File: config.mk
export PLATFORM = ihp-sg13g2
export DESIGN_NAME = stream_mux2x1_rr_flat
export DESIGN_NICKNAME = d
export VERILOG_FILES = /design/src/rtl/stream_pkg.sv /design/src/rtl/stream_mux2x1_rr_if.sv /design/src/rtl/stream_mux2x1_rr_arb2.sv /design/src/rtl/stream_mux2x1_rr.sv /design/src/flat_wrapper.sv
export SDC_FILE = /design/constraint.sdc
export NUM_CORES = 1
export LEC_CHECK = 0
export BUFFER_PORTS_ARGS = -buffer_cell sg13g2_buf_2
export CORE_AREA = 25 25 88 91
export CTS_BUF_LIST = sg13g2_buf_4
export DETAILED_ROUTE_END_ITERATION = 6
export DIE_AREA = 0 0 113 116
export HOLD_SLACK_MARGIN = 0.06
export MAX_ROUTING_LAYER = Metal4
export PLACE_DENSITY = 0.6
export SLEW_MARGIN = 20
export SYNTH_ARGS = -nofsm -noshare
export SYNTH_HDL_FRONTEND = slang
export SYNTH_SLANG_ARGS = --single-unit
File: constraint.sdc
create_clock -name clk -period 1.3 [get_ports clk]
set_clock_uncertainty 0.2 [all_clocks]
set_input_delay 0.065 -clock clk [delete_from_list [all_inputs] [get_ports clk]]
set_output_delay 0.065 -clock clk [all_outputs]
set_load 0.05 [all_outputs]
File: src/rtl/stream_pkg.sv
// Shared stream constants: channel select encodings and default payload width.
package stream_pkg;

  localparam int   DW_DEFAULT = 8;
  localparam logic SEL_CH0    = 1'b0;
  localparam logic SEL_CH1    = 1'b1;

endpackage

File: src/rtl/stream_mux2x1_rr_if.sv
// Bundle of the two source channels and the merged output channel of stream_mux2x1_rr.
interface stream_mux2x1_rr_if
  import stream_pkg::*;
#(
  parameter int DW = DW_DEFAULT
);

  // A beat moves on a rising clk edge where valid && ready. A source holds
  // valid without looking at ready; ready may depend on valid.
  logic          in0_valid;
  logic [DW-1:0] in0_data;
  logic          in0_ready;
  logic          in1_valid;
  logic [DW-1:0] in1_data;
  logic          in1_ready;
  logic          out_valid;
  logic [DW-1:0] out_data;
  logic          out_sel;
  logic          out_ready;

  modport slave (
    input  in0_valid, in0_data, in1_valid, in1_data, out_ready,
    output in0_ready, in1_ready, out_valid, out_data, out_sel
  );

  modport master (
    output in0_valid, in0_data, in1_valid, in1_data, out_ready,
    input  in0_ready, in1_ready, out_valid, out_data, out_sel
  );

endinterface

File: src/rtl/stream_mux2x1_rr_arb2.sv
// Combinational two-requester arbiter, one-hot grant. Round-robin by default;
// STREAM_MUX2X1_FIXED_PRIO_EN selects fixed priority with channel 0 on top.
module rr_arb2
  import stream_pkg::*;
(
  input  logic [1:0] req,
  input  logic       last_grant,
  input  logic       enable,
  output logic [1:0] gnt
);

`ifdef STREAM_MUX2X1_FIXED_PRIO_EN
  logic unused_last_grant;
  assign unused_last_grant = last_grant;
`endif

  always_comb begin
    gnt = 2'b00;
    if (enable) begin
      case (req)
        2'b01:   gnt = 2'b01;
        2'b10:   gnt = 2'b10;
`ifdef STREAM_MUX2X1_FIXED_PRIO_EN
        2'b11:   gnt = 2'b01;
`else
        // On contention the channel that did not win last time goes next.
        2'b11:   gnt = (last_grant == SEL_CH1) ? 2'b01 : 2'b10;
`endif
        default: gnt = 2'b00;
      endcase
    end
  end

endmodule

File: src/rtl/stream_mux2x1_rr.sv
// Two-source to one-sink stream merge with a registered output and out_sel tag.
// Build option STREAM_MUX2X1_FIXED_PRIO_EN swaps round-robin for fixed priority.
module stream_mux2x1_rr
  import stream_pkg::*;
#(
  parameter int DW = DW_DEFAULT
) (
  input  logic                    clk,
  input  logic                    rst_n,
  stream_mux2x1_rr_if.slave       bus
);

  logic          out_valid_q,  out_valid_d;
  logic [DW-1:0] out_data_q,   out_data_d;
  logic          out_sel_q,    out_sel_d;
  logic          last_grant_q, last_grant_d;
  logic          load_ok;
  logic [1:0]    gnt;
  logic          xfer0, xfer1;

  // The register can take a new beat when empty or when its beat leaves this cycle.
  assign load_ok = !out_valid_q || bus.out_ready;

  rr_arb2 u_arb (
    .req        ({bus.in1_valid, bus.in0_valid}),
    .last_grant (last_grant_q),
    .enable     (load_ok && rst_n),
    .gnt        (gnt)
  );

  assign bus.in0_ready = gnt[0];
  assign bus.in1_ready = gnt[1];
  assign xfer0         = bus.in0_valid && gnt[0];
  assign xfer1         = bus.in1_valid && gnt[1];

  always_comb begin
    out_valid_d  = out_valid_q;
    out_data_d   = out_data_q;
    out_sel_d    = out_sel_q;
    last_grant_d = last_grant_q;
    if (out_valid_q && bus.out_ready) out_valid_d = 1'b0;
    if (xfer0) begin
      out_valid_d  = 1'b1;
      out_data_d   = bus.in0_data;
      out_sel_d    = SEL_CH0;
      last_grant_d = SEL_CH0;
    end else if (xfer1) begin
      out_valid_d  = 1'b1;
      out_data_d   = bus.in1_data;
      out_sel_d    = SEL_CH1;
      last_grant_d = SEL_CH1;
    end
  end

  always_ff @(posedge clk) begin
    if (!rst_n) begin
      out_valid_q  <= 1'b0;
      out_data_q   <= '0;
      out_sel_q    <= SEL_CH0;
      last_grant_q <= SEL_CH1;
    end else begin
      out_valid_q  <= out_valid_d;
      out_data_q   <= out_data_d;
      out_sel_q    <= out_sel_d;
      last_grant_q <= last_grant_d;
    end
  end

  assign bus.out_valid = out_valid_q;
  assign bus.out_data  = out_data_q;
  assign bus.out_sel   = out_sel_q;

endmodule

File: src/flat_wrapper.sv
// flat-port wrapper written by rule: the top's interface ports become plain ports
module stream_mux2x1_rr_flat import stream_pkg::*;
#(
  parameter int DW = DW_DEFAULT
)
  (clk, rst_n, bus_in0_valid, bus_in0_data, bus_in1_valid, bus_in1_data, bus_out_ready, bus_in0_ready, bus_in1_ready, bus_out_valid, bus_out_data, bus_out_sel);
  stream_mux2x1_rr_if #(.DW(DW)) bus_i ();
  input  logic clk;
  input  logic rst_n;
  input wire logic [$bits(bus_i.in0_valid)-1:0] bus_in0_valid;
  input wire logic [$bits(bus_i.in0_data)-1:0] bus_in0_data;
  input wire logic [$bits(bus_i.in1_valid)-1:0] bus_in1_valid;
  input wire logic [$bits(bus_i.in1_data)-1:0] bus_in1_data;
  input wire logic [$bits(bus_i.out_ready)-1:0] bus_out_ready;
  output wire logic [$bits(bus_i.in0_ready)-1:0] bus_in0_ready;
  output wire logic [$bits(bus_i.in1_ready)-1:0] bus_in1_ready;
  output wire logic [$bits(bus_i.out_valid)-1:0] bus_out_valid;
  output wire logic [$bits(bus_i.out_data)-1:0] bus_out_data;
  output wire logic [$bits(bus_i.out_sel)-1:0] bus_out_sel;
  assign bus_i.in0_valid = bus_in0_valid;
  assign bus_i.in0_data = bus_in0_data;
  assign bus_i.in1_valid = bus_in1_valid;
  assign bus_i.in1_data = bus_in1_data;
  assign bus_i.out_ready = bus_out_ready;
  assign bus_in0_ready = bus_i.in0_ready;
  assign bus_in1_ready = bus_i.in1_ready;
  assign bus_out_valid = bus_i.out_valid;
  assign bus_out_data = bus_i.out_data;
  assign bus_out_sel = bus_i.out_sel;
  stream_mux2x1_rr #(.DW(DW)) u_core (.clk(clk), .rst_n(rst_n), .bus(bus_i));
endmodule
==> flow_summary.ini, run 1 <==
[placed_design]
gp_congestion = 0.645
post-place-ws_ps = 131
place_hpwl_um = 2440
io_buffers = 32
placed_cell_area_mm2 = 0.00148

[global_routing]
grt.total_usage = 0.0490
grt-ovfl-total = 0
grt_pass1_wl_um = 4970
grt_pass1_vias = 753
grt_max_degree = 9
antenna_found_initial = 0

[route]
via_per_inst = 4.99
drt_iter0_drc = 63
drt_wl_total_um = 3220
firstDrtPassIters = 4
vias = 699
ant_nets = 0
drc_errors = 0
wl_per_cell_um = 23.0

[setup_path]
cp_data_required_time_ps = 1160
cp-start-kind = input pin
max_stage_delay_ps = 350
cp.arrival_ps = 1100
critPathSlowestCell = dlygate4sd3_1
rrSetupSlack_ps = 90
critical_path.most_common_cell = buf_2
timing.rr.end = u_core.bus.out_data[0]
reg2reg_depth = 6
rr_startpoint = u_core.bus.out_valid
path_class = input pin to register
path_cells = dlygate4sd3_1, buf_2, or2_1, nand3_1, buf_2, a221oi_1, nor2_1
end_kind = register
crit_fanout = 6

[pwr]
vdd_ir_drop_max_uv = 1790
switching_share = 0.223
pwr-share-seq = 0.576
pwr-share-clk = 0.191
finalPower_mw = 0.858
static-leakage-power_nw = 144
p_switching_mw = 0.191
p_int_mw = 0.667
power_density_mw_per_mm2 = 448
p_comb_frac = 0.233

[run]
drv_cap = 0

[min_path]
min-delay-start = bus_out_ready
hp-class = input pin to register
whs_path_depth = 5
hold_end = u_core.bus.out_sel

[final_layout]
mostFrequentLayoutCells = buf_2 (34), dlygate4sd3_1 (21), dfrbpq_1 (11), tiehi (11), and3_1 (10)
diodes = 0
syn_to_final_growth_pct = 64.6
final_common_cell = buf_2
final_area_mm2 = 0.00191
layout-drive-gt1-share = 0.293
final_util = 0.477
final_nets = 162

[clocking]
clkLatencyLatePin_ps = 170
cts_buffer_depth = 2
clkTransAtPathRegs_ps = 40
clock-sinks = 11
cts-root-buf = buf_4
htreeDepth = 1
cts_tree = built
cts_buffers = 3

[sta]
tightest_slew_ps = 186
relSlewSlack = 0.926
setup-violations-final = 0
period_share = 0.959
setup_slack_ps = 52.8
fmax_ghz = 0.802
drv_fanout = 0
maxSlewViolCount = 0
whs_ps = 60.4
fin_crit_ps = 1250
finalHoldViolations = 0

[synthesis]
ys_seq_elements = 11
ys_seq_area_frac = 0.463
synth_cells = 69
ys_types = 18
yosysWarnings = 1
avgSynthCellArea_um2 = 16.9
synth.cell_area_mm2 = 0.00116

[floorplanning]
initial_core_util = 0.290
io_pins = 33
dieArea_mm2 = 0.0131
die_h_um = 116
die_x_um = 113
core_area_mm2 = 0.00401
rows = 17
num_tap_cells = 0

[status]
status = finished, final reports clean
-- cells in the mapped netlist (all sizes together) --
| library cell | number | area (um2) |
|---|---|---|
| nand3 | 2 | 18.1 |
| dfrbpq | 11 | 539 |
| nand2 | 3 | 21.8 |
| and3 | 10 | 127 |
| a22oi | 1 | 10.8 |
| and2 | 2 | 18.1 |
| nand4 | 1 | 10.9 |
| nor2 | 9 | 65.3 |
| or2 | 1 | 9.07 |
| inv | 2 | 10.9 |
| buf | 6 | 88.9 |
| a221oi | 8 | 116 |
| o21ai | 9 | 81.6 |
| a21oi | 1 | 9.07 |
| tiehi | 1 | 7.26 |
| nand2b | 2 | 29.0 |
-- sequential cells by signal, indices dropped and copies added (netlist names) --
name / flops
u_core.bus.out_data: 8
u_core.bus.out_valid: 1
u_core.bus.out_sel: 1
u_core.last_grant_q: 1
-- per-layer routing --
layer / wire length (um) / global-route usage / vias up / share of wire
Metal4: 47 / 0 / 0 / 0.015
Metal5: 0 / - / - / 0
Metal3: 1190 / 0.0493 / 8 / 0.37
Metal1: - / - / 394 / -
Metal2: 1980 / 0.0977 / 297 / 0.62
-- repair_timing --
item	in CTS	in global routing
endpoints found under the hold margin	11	1
setup endpoints to repair	0	8
gates resized for setup	0	5
setup buffers	0	4
hold buffers	21	1
-- critical path: cells and delay by family --
family	cells	cell delay, ps
buffers and inverters	3	590
AND/OR/NAND/NOR	3	330
AO/OA/AOI/OAI	1	120
-- power groups by stage --
| stage | Sequential, mW | Combinational (mW) | Clock (mW) |
|---|---|---|---|
| 5_1_grt | 0.496 | 0.217 | 0.184 |
| 3_5_place_dp | 0.500 | 0.157 | 0 |
| 6_report | 0.495 | 0.200 | 0.164 |
| 3_3_place_gp | 0.500 | 0.156 | 0 |
| 2_1_floorplan | 0.538 | 0.0698 | 0 |
| 4_1_cts | 0.495 | 0.196 | 0.173 |
-- how the worst max path moves through the flow --
stage / from / to / slack (ps) / cells past startpoint
2_1_floorplan: u_core.bus.out_valid / u_core.bus.out_data[0] / 120 / 5
3_3_place_gp: u_core.last_grant_q / u_core.bus.out_data[0] / 190 / 5
3_5_place_dp: u_core.last_grant_q / u_core.bus.out_data[0] / 130 / 5
4_1_cts: u_core.bus.out_valid / u_core.last_grant_q / 20 / 5
5_1_grt: bus_in1_valid / u_core.bus.out_data[0] / -10 / 7
6_report: bus_in1_valid / u_core.bus.out_data[0] / 50 / 7
-- kinds of logic (layout without fill, tap and decap cells) --
group	after synthesis	count (layout)	synth area share
other cells	1	11	0.00624
simple gates	30	30	0.257
flops	11	11	0.463
compound gates	19	19	0.187
buf+inv	8	69	0.0858
-- through the flow --
| stage | cells | TNS, ps |
|---|---|---|
| floorplan | 79 | 0 |
| global placement | 111 | 0 |
| detailed placement | 111 | 0 |
| CTS | 136 | 0 |
| global route | 140 | -14.0 |
| finish | 140 | 0 |
-- final cells by class --
type	count	area (um2)
inverter	2	10.9
multi-input combinational	49	519
timing repair buffer	63	717
sequential	11	539
fill	241	2100
tie	11	79.8
clock inverter	1	5.44
clock buffer	3	43.5
No activity file was read; power rests on OpenSTA's default activity.
==> run 2: changes to the inputs <==
==> constraint.sdc (replaced) <==
create_clock -name clk -period 1.2 [get_ports clk]
set_clock_uncertainty 0.2 [all_clocks]
set_input_delay 0.12 -clock clk [delete_from_list [all_inputs] [get_ports clk]]
set_output_delay 0.12 -clock clk [all_outputs]
set_load 0.05 [all_outputs]
==> run 2 against run 1 <==
  * Clock-buffer cell count unchanged
  * Cell area is 0.19% higher
  * Via count up 1.4%
  * Worst hold slack gained 0.59 ps
  * Core utilization grew 0.090 points
  * Sequential power grew 8.3%
  * First-iteration DRC count down 14%
  * Die area unchanged
  * Critical endpoint is now u_core.bus.out_data[4]
  * Largest cell class unchanged
  * Highest routed layer unchanged
==> flow_summary.ini, run 2 (synthesis gave the netlist of run 1 again) <==
[final_layout]
layout-drive-gt1-share = 0.284
final_area_mm2 = 0.00192
diodes = 0
largest_reg_flops = 8
mostFrequentLayoutCells = buf_2 (32), dlygate4sd3_1 (19), buf_1 (11), tiehi (11)
fillers = 257
final_nets = 163
final_common_cell = buf_2
layoutNonFillerInstCount = 141
final_util = 0.478
syn_to_final_growth_pct = 64.9

[global_routing]
grt.total_usage = 0.0500
antenna_found_initial = 0
grt_pass1_vias = 756
grt_pass1_wl_um = 5100
grt_max_degree = 9
grt-ovfl-total = 0

[route]
drt_wl_total_um = 3320
drt_iter0_drc = 54
vias = 709
ant_nets = 0
wl_per_cell_um = 23.5
drc_errors = 0
firstDrtPassIters = 4
via_per_inst = 5.03

[sta]
fin_crit_ps = 1170
whs_ps = 61.0
finalHoldViolations = 0
maxSlewViolCount = 0
tightest_slew_ps = 179
period_share = 0.974
relSlewSlack = 0.928
drv_fanout = 0
setup-violations-final = 0
fmax_ghz = 0.856
rsz0062_at_grt = yes
finalSetupTns_ps = 0

[run]
drv_cap = 0

[floorplanning]
die_x_um = 113
io_pins = 33
core_area_mm2 = 0.00401
initial_core_util = 0.290
die_h_um = 116
num_tap_cells = 0
dieArea_mm2 = 0.0131
rows = 17

[setup_path]
critPathSlowestCell = dfrbpq_2
cp-start-kind = register
crit_fanout = 3
path_cells = nand2b_2, nand4_1, buf_2, buf_1, buf_1, a221oi_1, nor2_1
cp_data_required_time_ps = 1060
critical_path.most_common_cell = buf_1
cp.arrival_ps = 1030
path_class = register to register
end_kind = register
max_stage_delay_ps = 200

[placed_design]
io_buffers = 32
place_hpwl_um = 2510
placed_cell_area_mm2 = 0.00149
dp_cells = 112
gp_congestion = 0.644

[clocking]
cts-root-buf = buf_4
cts_buffers = 3
cts_tree = built
clock-sinks = 11
clkLatencyLatePin_ps = 170
htreeDepth = 1
cts_buffer_depth = 2
clkTransAtPathRegs_ps = 40

[status]
status = finished, final reports clean

[pwr]
static-leakage-power_nw = 142
power_density_mw_per_mm2 = 486
vdd_ir_drop_max_uv = 3530

[min_path]
hp-class = input pin to register
## run 2: worst max-delay path: cells and delay by family, from the launching register on
kind | cells | cell delay [ps]
DFF | 1 | 200
AOI/OAI and AO/OA | 1 | 140
buffers and inverters | 3 | 250
and+or+nand+nor | 3 | 270
## run 2: timing repair
item,4_1_cts,5_1_grt
setup buffers,0,5
resized for setup,3,3
endpoints found under the setup margin,1,2
hold buffers,20,0
pin swaps,1,3
endpoints found under the hold margin,11,0
## run 2: worst paths after layout
| path | slack [ps] | from | end | cells after the start |
|---|---|---|---|---|
| setup / recovery | 30 | u_core.last_grant_q | u_core.bus.out_data[4] | 7 |
| hold / removal | 60 | bus_in1_valid | u_core.bus.out_sel | 4 |
| setup reg to reg | 30 | u_core.last_grant_q | u_core.bus.out_data[4] | 7 |
| hold reg to reg | 110 | u_core.bus.out_sel | u_core.bus.out_sel | 2 |
## run 2: power breakdown
group,switching (mW),internal [mW],total (mW)
Combinational,0.116,0.103,0.218
Clock,0.0829,0.0945,0.177
Sequential,0.00929,0.527,0.536
Total,0.208,0.724,0.932
## run 2: metal layers
layer   up-vias  wire [um]  GRT usage
Metal1      396          -          -
Metal2      301       1980      0.102
Metal3       12       1240     0.0484
Metal4        0         91          0
Metal5        -          0          -
## run 2: per-stage QoR
step,power (mW),setup slack (ps)
global placement,0.710,69.2
finish,0.932,31.3
detailed placement,0.713,33.0
floorplan,0.659,23.2
global route,0.981,-19.9
CTS,0.939,14.6
## run 2: final cells by class
class / instances / area [um2] / share of cell area
clock inverters: 1 / 5.44 / 0.00284
tie cells: 11 / 79.8 / 0.0416
inverters: 2 / 12.7 / 0.00662
flip-flops and latches: 11 / 541 / 0.282
repair buffers: 64 / 719 / 0.375
clock buffers: 3 / 43.5 / 0.0227
multi-input cells: 49 / 517 / 0.270
==> run 3: changes to the inputs <==
Settings changed: ABC_AREA set to 1, PLACE_DENSITY 0.6 to unset.
==> run 3 against run 2 <==
  * Sequential power increased by 2%
  * Global-route usage increased by 0.32 points
  * Cell area increased by 6.7%
  * Largest power group unchanged
  * Cell count increased by 23%
  * Register-to-register slack improved by 50 ps
  * Non-clock buffer count unchanged
  * Sequential share of layout area decreased by 1.7 points
  * Setup slack improved by 7.2 ps
  * Flip-flop and latch count unchanged
==> flow_summary.ini, run 3 <==
[setup_path]
crit_fanout = 8
cp-start-kind = register
path_class = register to output pin
cp.arrival_ps = 840
cp_data_required_time_ps = 880
end_kind = output pin

[synthesis]
avgSynthCellArea_um2 = 12.8
ys_seq_area_frac = 0.434
synth_top_area_frac = 0.434
yosysMostFrequentCell = nand2_1
synth_common_cells = nand2_1 (27), nand3_1 (16), inv_1 (12)
yosysWarnings = 1
ys_seq_elements = 11
synth_cells = 97
synth.cell_area_mm2 = 0.00124
ys.flop_type = dfrbpq_1
synthTopCellsByArea = dfrbpq_1 (43%), nand2_1 (16%), nand3_1 (12%), nor2_1 (5.8%), nor2b_1 (5.8%)
yosysTopAreaCell = dfrbpq_1
ys_types = 14

[route]
ant_nets = 0
via_per_inst = 4.59
drt_iter0_drc = 46
drt_wl_total_um = 3430
vias = 794
drc_errors = 0
wl_per_cell_um = 19.8
firstDrtPassIters = 4

[sta]
tightest_slew_ps = 167
fmax_ghz = 0.861
whs_ps = 84.4
relSlewSlack = 0.933
setup-violations-final = 0
drv_fanout = 0
finalHoldViolations = 0
rsz0062_at_grt = yes
setup_slack_ps = 38.5
period_share = 0.968
maxSlewViolCount = 0
fin_crit_ps = 1160

[pwr]
finalPower_mw = 1.00
power_density_mw_per_mm2 = 490
static-leakage-power_nw = 137
pwr-share-seq = 0.547
p_switching_mw = 0.245
p_int_mw = 0.758
switching_share = 0.245
vdd_ir_drop_max_uv = 4460
pwr-share-clk = 0.172
p_comb_frac = 0.281

[final_layout]
final_common_cell = buf_2
fillers = 242
layout-drive-gt1-share = 0.272
largest_reg_flops = 8
diodes = 0
final_nets = 195
mostFrequentLayoutCells = buf_2 (31), nand2_1 (27), dlygate4sd3_1 (19)
final_util = 0.510
register_area_um2 = 543
syn_to_final_growth_pct = 64.9
multi_input_area_um2 = 581

[global_routing]
antenna_found_initial = 0
grt_pass1_wl_um = 5470
grt_pass1_vias = 835
grt_max_degree = 9
grt.total_usage = 0.0532
grt-ovfl-total = 0

[clocking]
cts_buffers = 3
clkTransAtPathRegs_ps = 40
cts-root-buf = buf_4
clkLatencyLatePin_ps = 170
cts_buffer_depth = 2
clock-sinks = 11
htreeDepth = 1
cts_tree = built

[run]
drv_cap = 0

[placed_design]
gp_congestion = 0.615
io_buffers = 32
post-place-ws_ps = 34.2
place_hpwl_um = 2640

[floorplanning]
die_h_um = 116
initial_core_util = 0.310
num_tap_cells = 0
rows = 17
dieArea_mm2 = 0.0131
die_x_um = 113
io_pins = 33
core_area_mm2 = 0.00401

[min_path]
hp-class = input pin to register

[status]
status = finished, final reports clean
[run 3: worst max-delay path: stages, from the launching register on]
cell and delay (ps):
dfrbpq_2 200, a21oi_2 110, nand2_2 100, buf_4 110, inv_2 30, buf_4 120
[run 3: final timing paths]
path | start | end | slack (ps) | cells after the start
hold / removal | rst_n | u_core.bus.out_data[5] | 80 | 4
hold reg to reg | u_core.bus.out_sel | u_core.bus.out_sel | 120 | 2
setup / recovery | u_core.bus.out_valid | bus_in0_ready | 40 | 5
setup reg to reg | u_core.bus.out_valid | u_core.bus.out_data[1] | 80 | 7
[run 3: layer usage]
layer / part of all wire / vias up / routed length (um) / global-route usage
Metal5: 0 / - / 0 / -
Metal1: - / 451 / - / -
Metal3: 0.39 / 12 / 1330 / 0.0529
Metal2: 0.60 / 331 / 2040 / 0.107
Metal4: 0.017 / 0 / 57 / 0
[run 3: cell type report]
type | count | area share
tie | 11 | 0.0390
clock buffer | 3 | 0.0213
timing repair buffer | 64 | 0.349
sequential | 11 | 0.265
inverter | 13 | 0.0390
clock inverter | 1 | 0.00266
multi-input combinational | 70 | 0.284
[run 3: logic make-up after synthesis]
| logic type | synth area share |
|---|---|
| AOI/OAI and AO/OA | 0.0336 |
| other | 0.00585 |
| and+or+nand+nor | 0.434 |
| buffers and inverters | 0.0921 |
| DFF | 0.434 |
[run 3: power by group through the flow]
stage / clock network (mW) / logic [mW] / registers [mW]
2_1_floorplan: 0 / 0.108 / 0.606
3_3_place_gp: 0 / 0.234 / 0.553
3_5_place_dp: 0 / 0.237 / 0.554
4_1_cts: 0.178 / 0.279 / 0.548
5_1_grt: 0.201 / 0.309 / 0.551
6_report: 0.173 / 0.282 / 0.549
[run 3: repair_timing]
action	in CTS	in global routing
endpoints found under the setup margin	2	5
setup buffers	2	2
pin swaps	1	1
hold buffers	19	0
cloned	0	0
resized for setup	2	4
endpoints found under the hold margin	11	0
[run 3: stage by stage]
stage | TNS (ps) | instance area (um2) | std cells
after CTS | 0 | 2020 | 171
after detailed placement | 0 | 1640 | 146
final | 0 | 2050 | 173
after floorplan | 0 | 1320 | 107
after global routing | -36.0 | 2050 | 173
after global placement | 0 | 1640 | 146
